--- src/rtl/count_pkg.sv ---
// rtl/count_pkg.sv - shared types and width for the up/down counter and its command sequencer
package count_pkg;

  localparam int unsigned COUNT_WIDTH = 4;

  typedef enum logic [1:0] {
    OP_NOP  = 2'b00,
    OP_LOAD = 2'b01,
    OP_UP   = 2'b10,
    OP_DOWN = 2'b11
  } cmd_op_t;

  typedef enum logic [1:0] {
    ST_IDLE = 2'b00,
    ST_LOAD = 2'b01,
    ST_RUN  = 2'b10,
    ST_FIN  = 2'b11
  } seq_state_t;

endpackage

--- src/rtl/count_cmd_seq.sv ---
// rtl/count_cmd_seq.sv - command sequencer driving load/up/down of the up/down counter
module count_cmd_seq
  import count_pkg::*;
#(
  parameter int unsigned WIDTH = COUNT_WIDTH
) (
  input  logic             clk,
  input  logic             rst,
  input  logic             cmd_valid,
  output logic             cmd_ready,
  input  logic [1:0]       cmd_op,
  input  logic [WIDTH-1:0] cmd_arg,
  input  logic             high,
  input  logic             low,
  output logic             load,
  output logic             up,
  output logic             down,
  output logic [WIDTH-1:0] ld_value,
  output logic             done,
  output logic             sat_err
);

  seq_state_t       state_q, state_d;
  cmd_op_t          op_q, op_d;
  logic [WIDTH-1:0] arg_q, arg_d;
  logic [WIDTH-1:0] rem_q, rem_d;
  logic             at_limit;

  always_ff @(posedge clk or negedge rst) begin
    if (!rst) begin
      state_q <= ST_IDLE;
      op_q    <= OP_NOP;
      arg_q   <= '0;
      rem_q   <= '0;
    end else begin
      state_q <= state_d;
      op_q    <= op_d;
      arg_q   <= arg_d;
      rem_q   <= rem_d;
    end
  end

  always_comb begin
    state_d   = state_q;
    op_d      = op_q;
    arg_d     = arg_q;
    rem_d     = rem_q;
    cmd_ready = 1'b0;
    load      = 1'b0;
    up        = 1'b0;
    down      = 1'b0;
    done      = 1'b0;
    sat_err   = 1'b0;
    // Flags already reflect the previous pulse, so this check is never one step stale.
    at_limit  = ((op_q == OP_UP) && high) || ((op_q == OP_DOWN) && low);

    case (state_q)
      ST_IDLE: begin
        cmd_ready = 1'b1;
        if (cmd_valid) begin
          op_d  = cmd_op_t'(cmd_op);
          arg_d = cmd_arg;
          case (cmd_op_t'(cmd_op))
            OP_NOP:  state_d = ST_FIN;
            OP_LOAD: state_d = ST_LOAD;
            default: begin
              rem_d   = cmd_arg;
              state_d = (cmd_arg == '0) ? ST_FIN : ST_RUN;
            end
          endcase
        end
      end
      ST_LOAD: begin
        load    = 1'b1;
        state_d = ST_FIN;
      end
      ST_RUN: begin
        if (at_limit) begin
          sat_err = 1'b1;
          state_d = ST_FIN;
        end else begin
          up    = (op_q == OP_UP);
          down  = (op_q == OP_DOWN);
          rem_d = rem_q - WIDTH'(1);
          if (rem_q == WIDTH'(1)) state_d = ST_FIN;
        end
      end
      ST_FIN: begin
        done    = 1'b1;
        state_d = ST_IDLE;
      end
      default: state_d = ST_IDLE;
    endcase
  end

  assign ld_value = arg_q;

endmodule

--- config.mk ---
export PLATFORM = asap7
export DESIGN_NAME = count_cmd_seq
export DESIGN_NICKNAME = d
export VERILOG_FILES = /design/src/rtl/count_pkg.sv /design/src/rtl/count_cmd_seq.sv
export SDC_FILE = /design/constraint.sdc
export NUM_CORES = 1
export LEC_CHECK = 0
export BUFFER_PORTS_ARGS = -buffer_cell BUFx2_ASAP7_75t_R
export CORE_ASPECT_RATIO = 1.2
export CORE_MARGIN = 3
export CORE_UTILIZATION = 56
export CORNER = TC
export DETAILED_ROUTE_END_ITERATION = 10
export HOLD_SLACK_MARGIN = 5.0
export PLACE_DENSITY = 0.84
export SKIP_CTS_REPAIR_TIMING = 1
export SYNTH_ARGS = -nofsm -noshare
export SYNTH_HDL_FRONTEND = slang
export SYNTH_SLANG_ARGS = --single-unit
export TNS_END_PERCENT = 20
--- constraint.sdc ---
# times in ps, capacitances in fF
create_clock -name clk -period 370 [get_ports clk]
set_input_delay 18.5 -clock clk [delete_from_list [all_inputs] [get_ports clk]]
set_output_delay 18.5 -clock clk [all_outputs]
set_load 2 [all_outputs]
---- Word level (Yosys, flattened, before mapping) ----
Index checks and enable logic that the tools add are counted.
storage, ports and cells
  flip-flop bits (word level) ............. 12
  bits in latches ......................... 0
  bits in writable memories ............... 0
  bits in read-only memories .............. 0
  bits of input ports ..................... 11
  output and inout port bits .............. 10
  logic and storage cells ................. 46
  memories ................................ 0
cells by class
  add/subtract/negate cells ............... 1
  $mul .................................... 0
  div/mod/pow operators ................... 0
  order comparisons ....................... 0
  equality and inequality tests ........... 11
  shift operators ......................... 0
  mux-type cells .......................... 19
  bitwise logic cells ..................... 0
  reductions and logical operators ........ 11
operators with widths
  operator                                                                number
  4-bit 2-to-1 mux                                                        3
  1-bit 2-to-1 mux                                                        10
  2-bit equality test (second input constant)                             4
  2-bit case mux with 4 select lines                                      1
  4-bit case mux with 2 select lines                                      1
  2-bit 2-to-1 mux                                                        3
  2-bit inequality test (second input constant)                           3
  2-bit by 1-bit equality test with 1-bit output (second input constant)  2
  4-bit by 1-bit equality test with 1-bit output (second input constant)  1
  2-bit zero test                                                         2
  4-bit zero test                                                         1
  2-bit case mux with 2 select lines                                      1
  2-bit AND reduction                                                     2
  4-bit AND reduction                                                     1
  4-bit by 1-bit subtractor with 4-bit output (second input constant)     1
  3-bit inequality test (second input constant)                           1
  1-bit logical AND                                                       2
  2-bit nonzero test                                                      1
  2-bit OR reduction                                                      1
  1-bit logical OR                                                        1

---- Logic depth before layout (Yosys ltp) ----
Gate-level depths: netlist of the first run.
  depth after elaboration ................. 5
  depth in mapped cells ................... 6
  depth with buffers taken out ............ 5

---- Worst setup path after synthesis of the first run ----
Ideal clock, no wire load.
  kind .................................... reg-to-reg
  from .................................... reg state_q[1]
  to ...................................... reg rem_q[3]
  setup time .............................. 18.8 ps
  data arrival time ....................... 198.1 ps
  required time ........................... 351.2 ps
  setup slack ............................. 153.1 ps
  cell stages (with the launch flop) ...... 7
  path buffers ............................ 1
  period minus slack after synthesis ...... 216.9 ps
  path through ............................ DFFASRHQNx1 > AND3x1 > AO21x1 > AO22x2 > BUFx6f > OAI21x1 > AO22x2
on the way
  cells in the longest elaborated chain, start to end .. 3
  elaborated cells between the ends (all ways) .. 8
  classes of those cells .................. eq/ne: 4; mux: 1; reduce/logical: 3
ends and longest elaborated chain
  item                                                                          line                 RTL
  start, declared                                                               count_cmd_seq.sv:23  seq_state_t state_q, state_d;
  start signal, assigned                                                        count_cmd_seq.sv:36  state_q <= state_d;
  2-bit equality test or 2-bit zero test (tied branches)                        count_cmd_seq.sv:57  case (state_q)
  2-bit inequality test (no source line) or 2-bit nonzero test (tied branches)  --
  4-bit AND reduction (no source line)                                          --
  end signal, assigned                                                          count_cmd_seq.sv:39  rem_q <= rem_d;
  end, declared                                                                 count_cmd_seq.sv:26  logic [WIDTH-1:0] rem_q, rem_d;
Several ways; a longest one is shown, not always the timed one.
A chain may end at the register's enable or synchronous reset.

---- Worst setup path after layout of the first run ----
  from .................................... reg state_q[1]
  to ...................................... out up
on the way
  cells in the longest elaborated chain, start to end .. 2
ends and longest elaborated chain
  item                 line                 RTL
  2-bit equality test  count_cmd_seq.sv:57
  1-bit 2-to-1 mux     count_cmd_seq.sv:57
  end, declared        count_cmd_seq.sv:16  output logic up,
No other way between the ends.

==> impl_metrics.ini, run 1 <==
[power]
clock_power_share = 0.118
ir_drop_mv = 5.36
seq_power_share = 0.360
p_leak_nw = 8.71
comb_power_share = 0.522
internal_power_mw = 0.150
power_switching_mw = 0.108
p_sw_frac = 0.419
power_density_nw_per_um2 = 18200

[clock_network]
cts.sink_count = 12
htreeDepth = 1
cts_tree = done
cts_made_buffers = 3
clock_latency_ps = 41
root_buffer = BUFx2
path_clk_slew_ps = 24
cts_buffer_depth = 2

[timing]
finalClockSkew_ps = 3.18
drv_slew = 0
worst_pin_slew_ps = 106
final.setup.tns_ps = 0
post-route-period-util = 0.763
final_hold_viol_count = 0
min_period_ps = 282
finalSetupViolCount = 0
grt_setup_unrepaired = false
slew_headroom = 0.667
clock.fmax_mhz = 3540

[floorplan]
dieArea_sq_um = 108
start_util = 0.633
die_x_um = 10.0
die_h_um = 10.8
core.rowCount = 16
core-area_sq_um = 17.0
boundaryPins = 21

[setup_path]
crit_buf_inv = 3
path_class = reg -> out
critPathArrivalTime_ps = 264
path_delay_family = flip-flops
cpPeakStageDelay_ps = 81
endpoint_kind = primary output
crit_chain = INVx2, NAND2x1, OR4x1, INVx1, BUFx2
cp_max_fo = 10
cp_data_required_time_ps = 352
startpoint_type = flop
slowest_stage = DFFASRHQNx1

[route]
drtIter0Drc = 14
vias = 847
drc_errors = 0
ant_nets = 0
dr_wl_m3_um = 119
routed-wl-m4_um = 47
wirelength_m2_um = 64
dr.pass1.iters = 3
wl_per_cell_um = 1.64
drt-vias-per-instance = 5.54
drt_wl_total_um = 251

[global_route]
grt.overflow.total = 0
grt_pass1_vias = 783
grt_max_degree = 13
grt_pass1_wl_um = 383
grt_use_total = 0.0283

[run]
cap_violations = 0

[placed_design]
gp_congestion = 0.522
dp_hpwl_um = 200
numPortBuffers = 20

[yosys]
synth_area_leaders = DFFASRHQNx1 (42%), AO21x1 (11%), NOR2x1 (6.5%)
synth_top_area_share = 0.422
synth_top_cell_by_area = DFFASRHQNx1
ys_types = 22
yosysSeqAreaShare = 0.422
yosysWarnings = 1
syn_area_sq_um = 10.8
netlist_instances = 82
synth-seq-cells = 12
syn_area_per_cell_sq_um = 0.131

[layout]
final_core_util = 0.830
drive_above_1_share = 0.331
area_growth_pct = 31.1
fill_cells = 89
antenna_cells = 0
nets = 133

[min_path]
min_path_type = in -> async

[status]
status = complete, no violations
## cells in the final DEF (no fill, tap or decap), drive strengths merged, types with 2 or more instances in the layout
master / instances
OAI21: 2
INV: 15
AND2: 2
OR4: 4
DFFASRHQN: 12
AO22: 4
AOI21: 4
AND3: 5
AO21: 14
NAND2: 3
TIEHI: 12
NOR2: 8
BUF: 32
## cell usage after synthesis
master / instances
OR4x1: 4
AND2x4: 1
OAI21x1: 2
NAND2x1: 3
NOR2x1: 8
AOI21x1: 4
BUFx3: 1
INVx1: 14
AO22x2: 3
AND3x1: 5
AOI211x1: 1
BUFx6f: 2
AND2x2: 1
DFFASRHQNx1: 12
AO21x1: 14
OA211x2: 1
OA21x2: 1
OR3x1: 1
AO22x1: 1
TIEHIx1: 1
BUFx4f: 1
INVx2: 1
## sequential cells by signal, indices dropped and copies added, names as in the netlist
name and count:
ld_value 4, op_q 2, state_q 2, rem_q 4
## metrics by stage
stage	cells	instance area, sq um	power, mW	setup WS [ps]	hold WS [ps]
2_1_floorplan	93	11.3	0.212	153	-2.66
6_report	153	14.1	0.258	87.5	4.37
4_1_cts	145	13.5	0.257	89.0	-24.8
3_5_place_dp	141	13.2	0.228	138	24.3
5_1_grt	153	14.1	0.268	78.6	4.41
3_3_place_gp	141	13.2	0.225	142	24.1
## final timing paths
path                                  from           to  slack, ps  cells past startpoint
worst min-delay path                   rst     rem_q[3]          4                      3
min in group clk                 cmd_op[0]      op_q[0]         13                      3
worst max-delay path            state_q[1]           up         88                      5
worst max register to register  state_q[0]     rem_q[3]        137                      3
max in group asynchronous              rst  ld_value[2]        346                      3
worst min register to register    rem_q[3]     rem_q[3]         72                      2
## power by group through the flow
stage               clock network [mW]  registers (mW)  logic (mW)
global placement                     0          0.0931       0.132
finish                          0.0304          0.0929       0.134
floorplan                            0          0.0836       0.128
global route                    0.0316          0.0944       0.142
detailed placement                   0          0.0939       0.134
CTS                             0.0303          0.0926       0.134
## logic make-up (layout without fill, tap and decap cells)
logic type | count (synthesis) | after routing | synth area share
compound gates | 27 | 27 | 0.268
simple gates | 23 | 23 | 0.198
buf+inv | 19 | 47 | 0.108
flops | 12 | 12 | 0.422
other cells | 1 | 12 | 0.00406
## routing by layer
layer / global-route usage / vias to the layer above / share of wire
M6: 0 / 0 / 0
M5: 0.0139 / 0 / 0.072
M3: 0.0528 / 59 / 0.47
M2: 0.0453 / 436 / 0.25
M4: 0.0284 / 14 / 0.19
M1: - / 338 / -
M7: 0 / - / 0
## final cells by class
| type | count | area (sq um) | share of cell area |
|---|---|---|---|
| Tap cell | 32 | 0.933 | 0.0660 |
| Inverter | 15 | 0.671 | 0.0475 |
| Timing Repair Buffer | 28 | 2.04 | 0.144 |
| Multi-Input combinational cell | 50 | 5.02 | 0.355 |
| Tie cell | 12 | 0.525 | 0.0372 |
| Sequential cell | 12 | 4.55 | 0.322 |
| Clock buffer | 4 | 0.394 | 0.0279 |
## tightest hold or removal path: stages
cell and delay, ps:
BUFx2 13, BUFx2 15, BUFx2 34
(Power assumes the default switching activity.)
==> run 2: changes to the inputs <==
- ABC_AREA: unset -> 1
- CORE_UTILIZATION: 56 -> 54
- PLACE_DENSITY: 0.84 -> 0.8
- clock period: 370 -> 290 ps (I/O delays scaled with it)
==> impl_metrics.ini, run 2 <==
[route]
drc_errors = 0
vias = 938
ant_nets = 0
wl_per_cell_um = 1.59
dr.pass1.iters = 2
drt-vias-per-instance = 5.42
drt_wl_total_um = 275
drtIter0Drc = 31

[setup_path]
r2r_cells = 5
worstSetupStartpoint = op_q[0]
reg2reg_from = state_q[0]
cpPeakStageDelay_ps = 70
critPathArrivalTime_ps = 253
startpoint_type = flop
cp_max_fo = 3
cp_data_required_time_ps = 276
endpoint_kind = primary output
crit_chain = INVx1, NOR2x1, NAND2x1, NAND2x1, NOR2x1, AND2x2, BUFx2
slowest_stage = DFFASRHQNx1
rr_endpoint = rem_q[3]
path_class = reg -> out
rrSetupSlack_ps = 44

[global_route]
use_m2 = 0.0585
top_usage_layer = M2
globalRoutem3Util = 0.0524
grt_use_total = 0.0297
grt_max_degree = 13
grt_pass1_wl_um = 436
grt.overflow.total = 0
grt_use_m4 = 0.0189
grt_pass1_vias = 936

[placed_design]
numPortBuffers = 20
place_area_sq_um = 15.5
preCtsSetupSlack_ps = 44.1
dp_hpwl_um = 236
gp_congestion = 0.510

[yosys]
synth_area_leaders = DFFASRHQNx1 (36%), NOR2x1 (8.3%), OAI21x1 (7.4%)
yosysMostFrequentCell = INVx1
yosys_most_used_dff = DFFASRHQNx1
yosysWarnings = 1
synth_top_cell_by_area = DFFASRHQNx1
synth_top_area_share = 0.360
ys_async_sr_fraction = 1.00
yosysSeqAreaShare = 0.360
syn_area_sq_um = 12.6
ys_types = 20
syn_area_per_cell_sq_um = 0.128
yosys-top-cells-count = INVx1 (16), DFFASRHQNx1 (12), NOR2x1 (12)
netlist_instances = 99
synth-seq-cells = 12

[min_path]
min_to = ld_value[0]
holdPathStages = 3
min_path_type = in -> reg
worstHoldStart = cmd_arg[0]

[clock_network]
root_buffer = BUFx2
htreeDepth = 1
cts_made_buffers = 3
clock_latency_ps = 42
cts.sink_count = 12
cts_tree = done
path_clk_slew_ps = 24
cts_buffer_depth = 2

[timing]
grt_setup_unrepaired = false
finalSetupViolCount = 0
finalClockSkew_ps = 2.83
worst_pin_slew_ps = 76.6
fin_ws_ps = 22.3
final.setup.tns_ps = 0
drv_slew = 0
slew_headroom = 0.761
final_hold_viol_count = 0
post-route-period-util = 0.923
min_period_ps = 268
clock.fmax_mhz = 3730

[layout]
nets = 149
area_growth_pct = 27.9
mostFrequentLayoutCells = BUFx2 (27), INVx1 (16), NOR2x1 (12), DFFASRHQNx1 (12), TIEHIx1 (12)
final_common_cell = BUFx2
fin_area_sq_um = 16.2
antenna_cells = 0
drive_above_1_share = 0.321

[power]
p_leak_nw = 10.6
power_switching_mw = 0.171
p_sw_frac = 0.459
comb_power_share = 0.599
power_density_nw_per_um2 = 23100
ir_drop_mv = 6.59
internal_power_mw = 0.202
clock_power_share = 0.105
seq_power_share = 0.296

[floorplan]
core-area_sq_um = 21.3
dieArea_sq_um = 118
die_h_um = 11.3
die_x_um = 10.4
start_util = 0.595
core.rowCount = 18
boundaryPins = 21

[status]
status = complete, no violations

[run]
cap_violations = 0
[run 2: cell count changes after synthesis, moves of 3 or more]
cell	delta
OAI21x1	+6
AND2x2	+4
AO21x1	-4
NAND2x1	+4
NAND2x2	+4
NOR2x1	+4
AO22x2	-3
OR4x1	-3
XOR2x2	+3
[run 2: power groups by stage]
stage	clock network (mW)	registers, mW	logic (mW)
finish	0.0391	0.111	0.224
global route	0.0411	0.112	0.236
CTS	0.0395	0.111	0.225
detailed placement	0	0.112	0.224
global placement	0	0.111	0.222
floorplan	0	0.104	0.197
[run 2: how the worst max path moves through the flow]
stage | to | slack [ps] | cells past startpoint
final | down | 22 | 7
after global routing | up | 9 | 7
after CTS | down | 20 | 7
after detailed placement | rem_q[2] | 44 | 5
after global placement | rem_q[3] | 48 | 5
after floorplan | rem_q[2] | 68 | 6
[run 2: cell type report]
type                    count  area, sq um
flip-flops and latches     12         4.55
inverters                  18        0.846
repair buffers             24         1.75
multi-input cells          67         7.06
fillers                   129         5.09
clock buffers               4        0.394
tie cells                  12        0.525
well taps                  36         1.05
[run 2: metal layers]
| layer | wire length (um) | vias up |
|---|---|---|
| M5 | 19 | 0 |
| M2 | 97 | 487 |
| M7 | 0 | - |
| M3 | 126 | 61 |
| M1 | - | 377 |
| M6 | 0 | 0 |
| M4 | 32 | 13 |
[run 2: worst max-delay path: cells and delay by family (launching register included)]
kind,cells,cell delay [ps]
flops,1,70
buf+inv,2,41
simple gates,5,99
[run 2: through the flow]
stage	util	power, mW	hold WS (ps)	cells
floorplan	-	0.301	-6.66	110
global placement	0.728	0.333	20.2	165
detailed placement	0.728	0.336	20.4	165
CTS	0.747	0.375	-30.8	169
global route	0.761	0.390	5.38	173
finish	0.761	0.373	7.32	173
[run 2: logic make-up after synthesis]
logic type / after synthesis / share of synthesized area
AOI/OAI and AO/OA: 24 / 0.200
and+or+nand+nor: 40 / 0.321
other: 1 / 0.00346
DFF: 12 / 0.360
xor gates and xnor gates: 3 / 0.0381
buffers and inverters: 19 / 0.0784
==> run 3: changes to the inputs <==
- CORE_UTILIZATION: 54 -> 24
- PLACE_DENSITY: 0.8 -> unset
==> impl_metrics.ini, run 3 (synthesis gave the netlist of run 2 again) <==
[clock_network]
cts_made_buffers = 3
cts_tree = done
root_buffer = BUFx2
htreeDepth = 1
clock_latency_ps = 41
path_clk_slew_ps = 23
cts_buffer_depth = 2
cts.sink_count = 12

[route]
drt_wl_total_um = 283
drtIter0Drc = 8
wl_per_cell_um = 1.47
highest_layer = M5
dr.pass1.iters = 4
wirelength_m2_um = 92
drt-vias-per-instance = 4.81
routed-wl-m4_um = 42
vias = 923
ant_nets = 0
drc_errors = 0
dr_wl_m3_um = 129

[placed_design]
place_area_sq_um = 16.1
dp_hpwl_um = 253
gp_congestion = 0.466
numPortBuffers = 20

[power]
p_sw_frac = 0.458
ir_drop_mv = 2.93
clock_power_share = 0.104
internal_power_mw = 0.202
power_mw = 0.372
power_switching_mw = 0.170
seq_power_share = 0.296
power_density_nw_per_um2 = 22300
p_leak_nw = 10.5
comb_power_share = 0.600

[timing]
slew_headroom = 0.757
post-route-period-util = 0.922
final.setup.tns_ps = 0
worst_pin_slew_ps = 77.6
final_hold_viol_count = 0
drv_slew = 0
min_period_ps = 267
finalClockSkew_ps = 2.56
clock.fmax_mhz = 3740
grt_setup_unrepaired = false
finalSetupViolCount = 0

[global_route]
grt_pass1_vias = 890
grt.overflow.total = 0
grt_use_total = 0.0199
grt_max_degree = 13
grt_pass1_wl_um = 441

[layout]
antenna_cells = 0
fin_area_sq_um = 16.7
seqCellArea_sq_um = 4.55
mostFrequentLayoutCells = BUFx2 (26), INVx1 (16), NOR2x1 (12), DFFASRHQNx1 (12), TIEHIx1 (12)
multi_input_area_sq_um = 7.06
area_growth_pct = 31.9
drive_above_1_share = 0.316
fill_cells = 271
nets = 148
final_common_cell = BUFx2

[floorplan]
start_util = 0.254
dieArea_sq_um = 176
core.rowCount = 28
core-area_sq_um = 49.8
die_x_um = 12.6
die_h_um = 14.0
boundaryPins = 21

[setup_path]
critPathArrivalTime_ps = 253
endpoint_kind = primary output
r2r_cells = 5
cp_data_required_time_ps = 276
rrSetupSlack_ps = 45
reg2reg_from = state_q[0]
path_class = reg -> out
startpoint_type = flop
rr_endpoint = rem_q[2]
cp_max_fo = 3

[status]
status = complete, no violations

[min_path]
worstHoldStart = cmd_op[0]
min_to = op_q[0]
holdPathStages = 3
min_path_type = in -> reg

[run]
cap_violations = 0
-- run 3: power groups by stage --
stage | clock [mW] | sequential, mW | combinational [mW]
final | 0.0388 | 0.110 | 0.224
after global placement | 0 | 0.111 | 0.223
after detailed placement | 0 | 0.111 | 0.226
after global routing | 0.0411 | 0.112 | 0.238
after CTS | 0.0401 | 0.110 | 0.226
after floorplan | 0 | 0.104 | 0.197
-- run 3: worst max-delay path, cell delays in order (launching register included) --
cell	delay (ps)
DFFASRHQNx1	71
INVx1	21
NOR2x1	17
NAND2x1	21
NAND2x1	21
NOR2x1	17
AND2x2	22
BUFx2	20
-- run 3: area by class of cell --
type                            count  area share
Multi-Input combinational cell     67       0.423
Sequential cell                    12       0.273
Timing Repair Buffer               23       0.101
Tap cell                           56      0.0979
Inverter                           18      0.0507
Tie cell                           12      0.0315
Clock buffer                        4      0.0236
-- run 3: through the flow --
| step | util | hold slack (ps) | instances | worst slack, ps |
|---|---|---|---|---|
| 3_3_place_gp | 0.323 | 20.8 | 185 | 47.9 |
| 6_report | 0.335 | 5.48 | 192 | 22.7 |
| 3_5_place_dp | 0.323 | 21.2 | 185 | 43.6 |
| 2_1_floorplan | - | -6.66 | 110 | 67.6 |
| 5_1_grt | 0.335 | 5.72 | 192 | 9.30 |
| 4_1_cts | 0.331 | -29.4 | 189 | 19.2 |
-- run 3: worst max path at each step --
| stage | end | slack [ps] | cells past startpoint | from |
|---|---|---|---|---|
| 6_report | down | 23 | 7 | op_q[0] |
| 5_1_grt | down | 9 | 7 | op_q[0] |
| 4_1_cts | down | 19 | 7 | op_q[0] |
| 3_5_place_dp | rem_q[2] | 44 | 5 | state_q[0] |
| 3_3_place_gp | rem_q[3] | 48 | 5 | state_q[0] |
| 2_1_floorplan | rem_q[2] | 68 | 6 | state_q[1] |
-- run 3: layer usage --
layer | up-vias | GRT usage
M5 | 0 | 0.00821
M2 | 487 | 0.0350
M4 | 13 | 0.0175
M7 | - | 0
M1 | 375 | -
M6 | 0 | 0
M3 | 48 | 0.0375
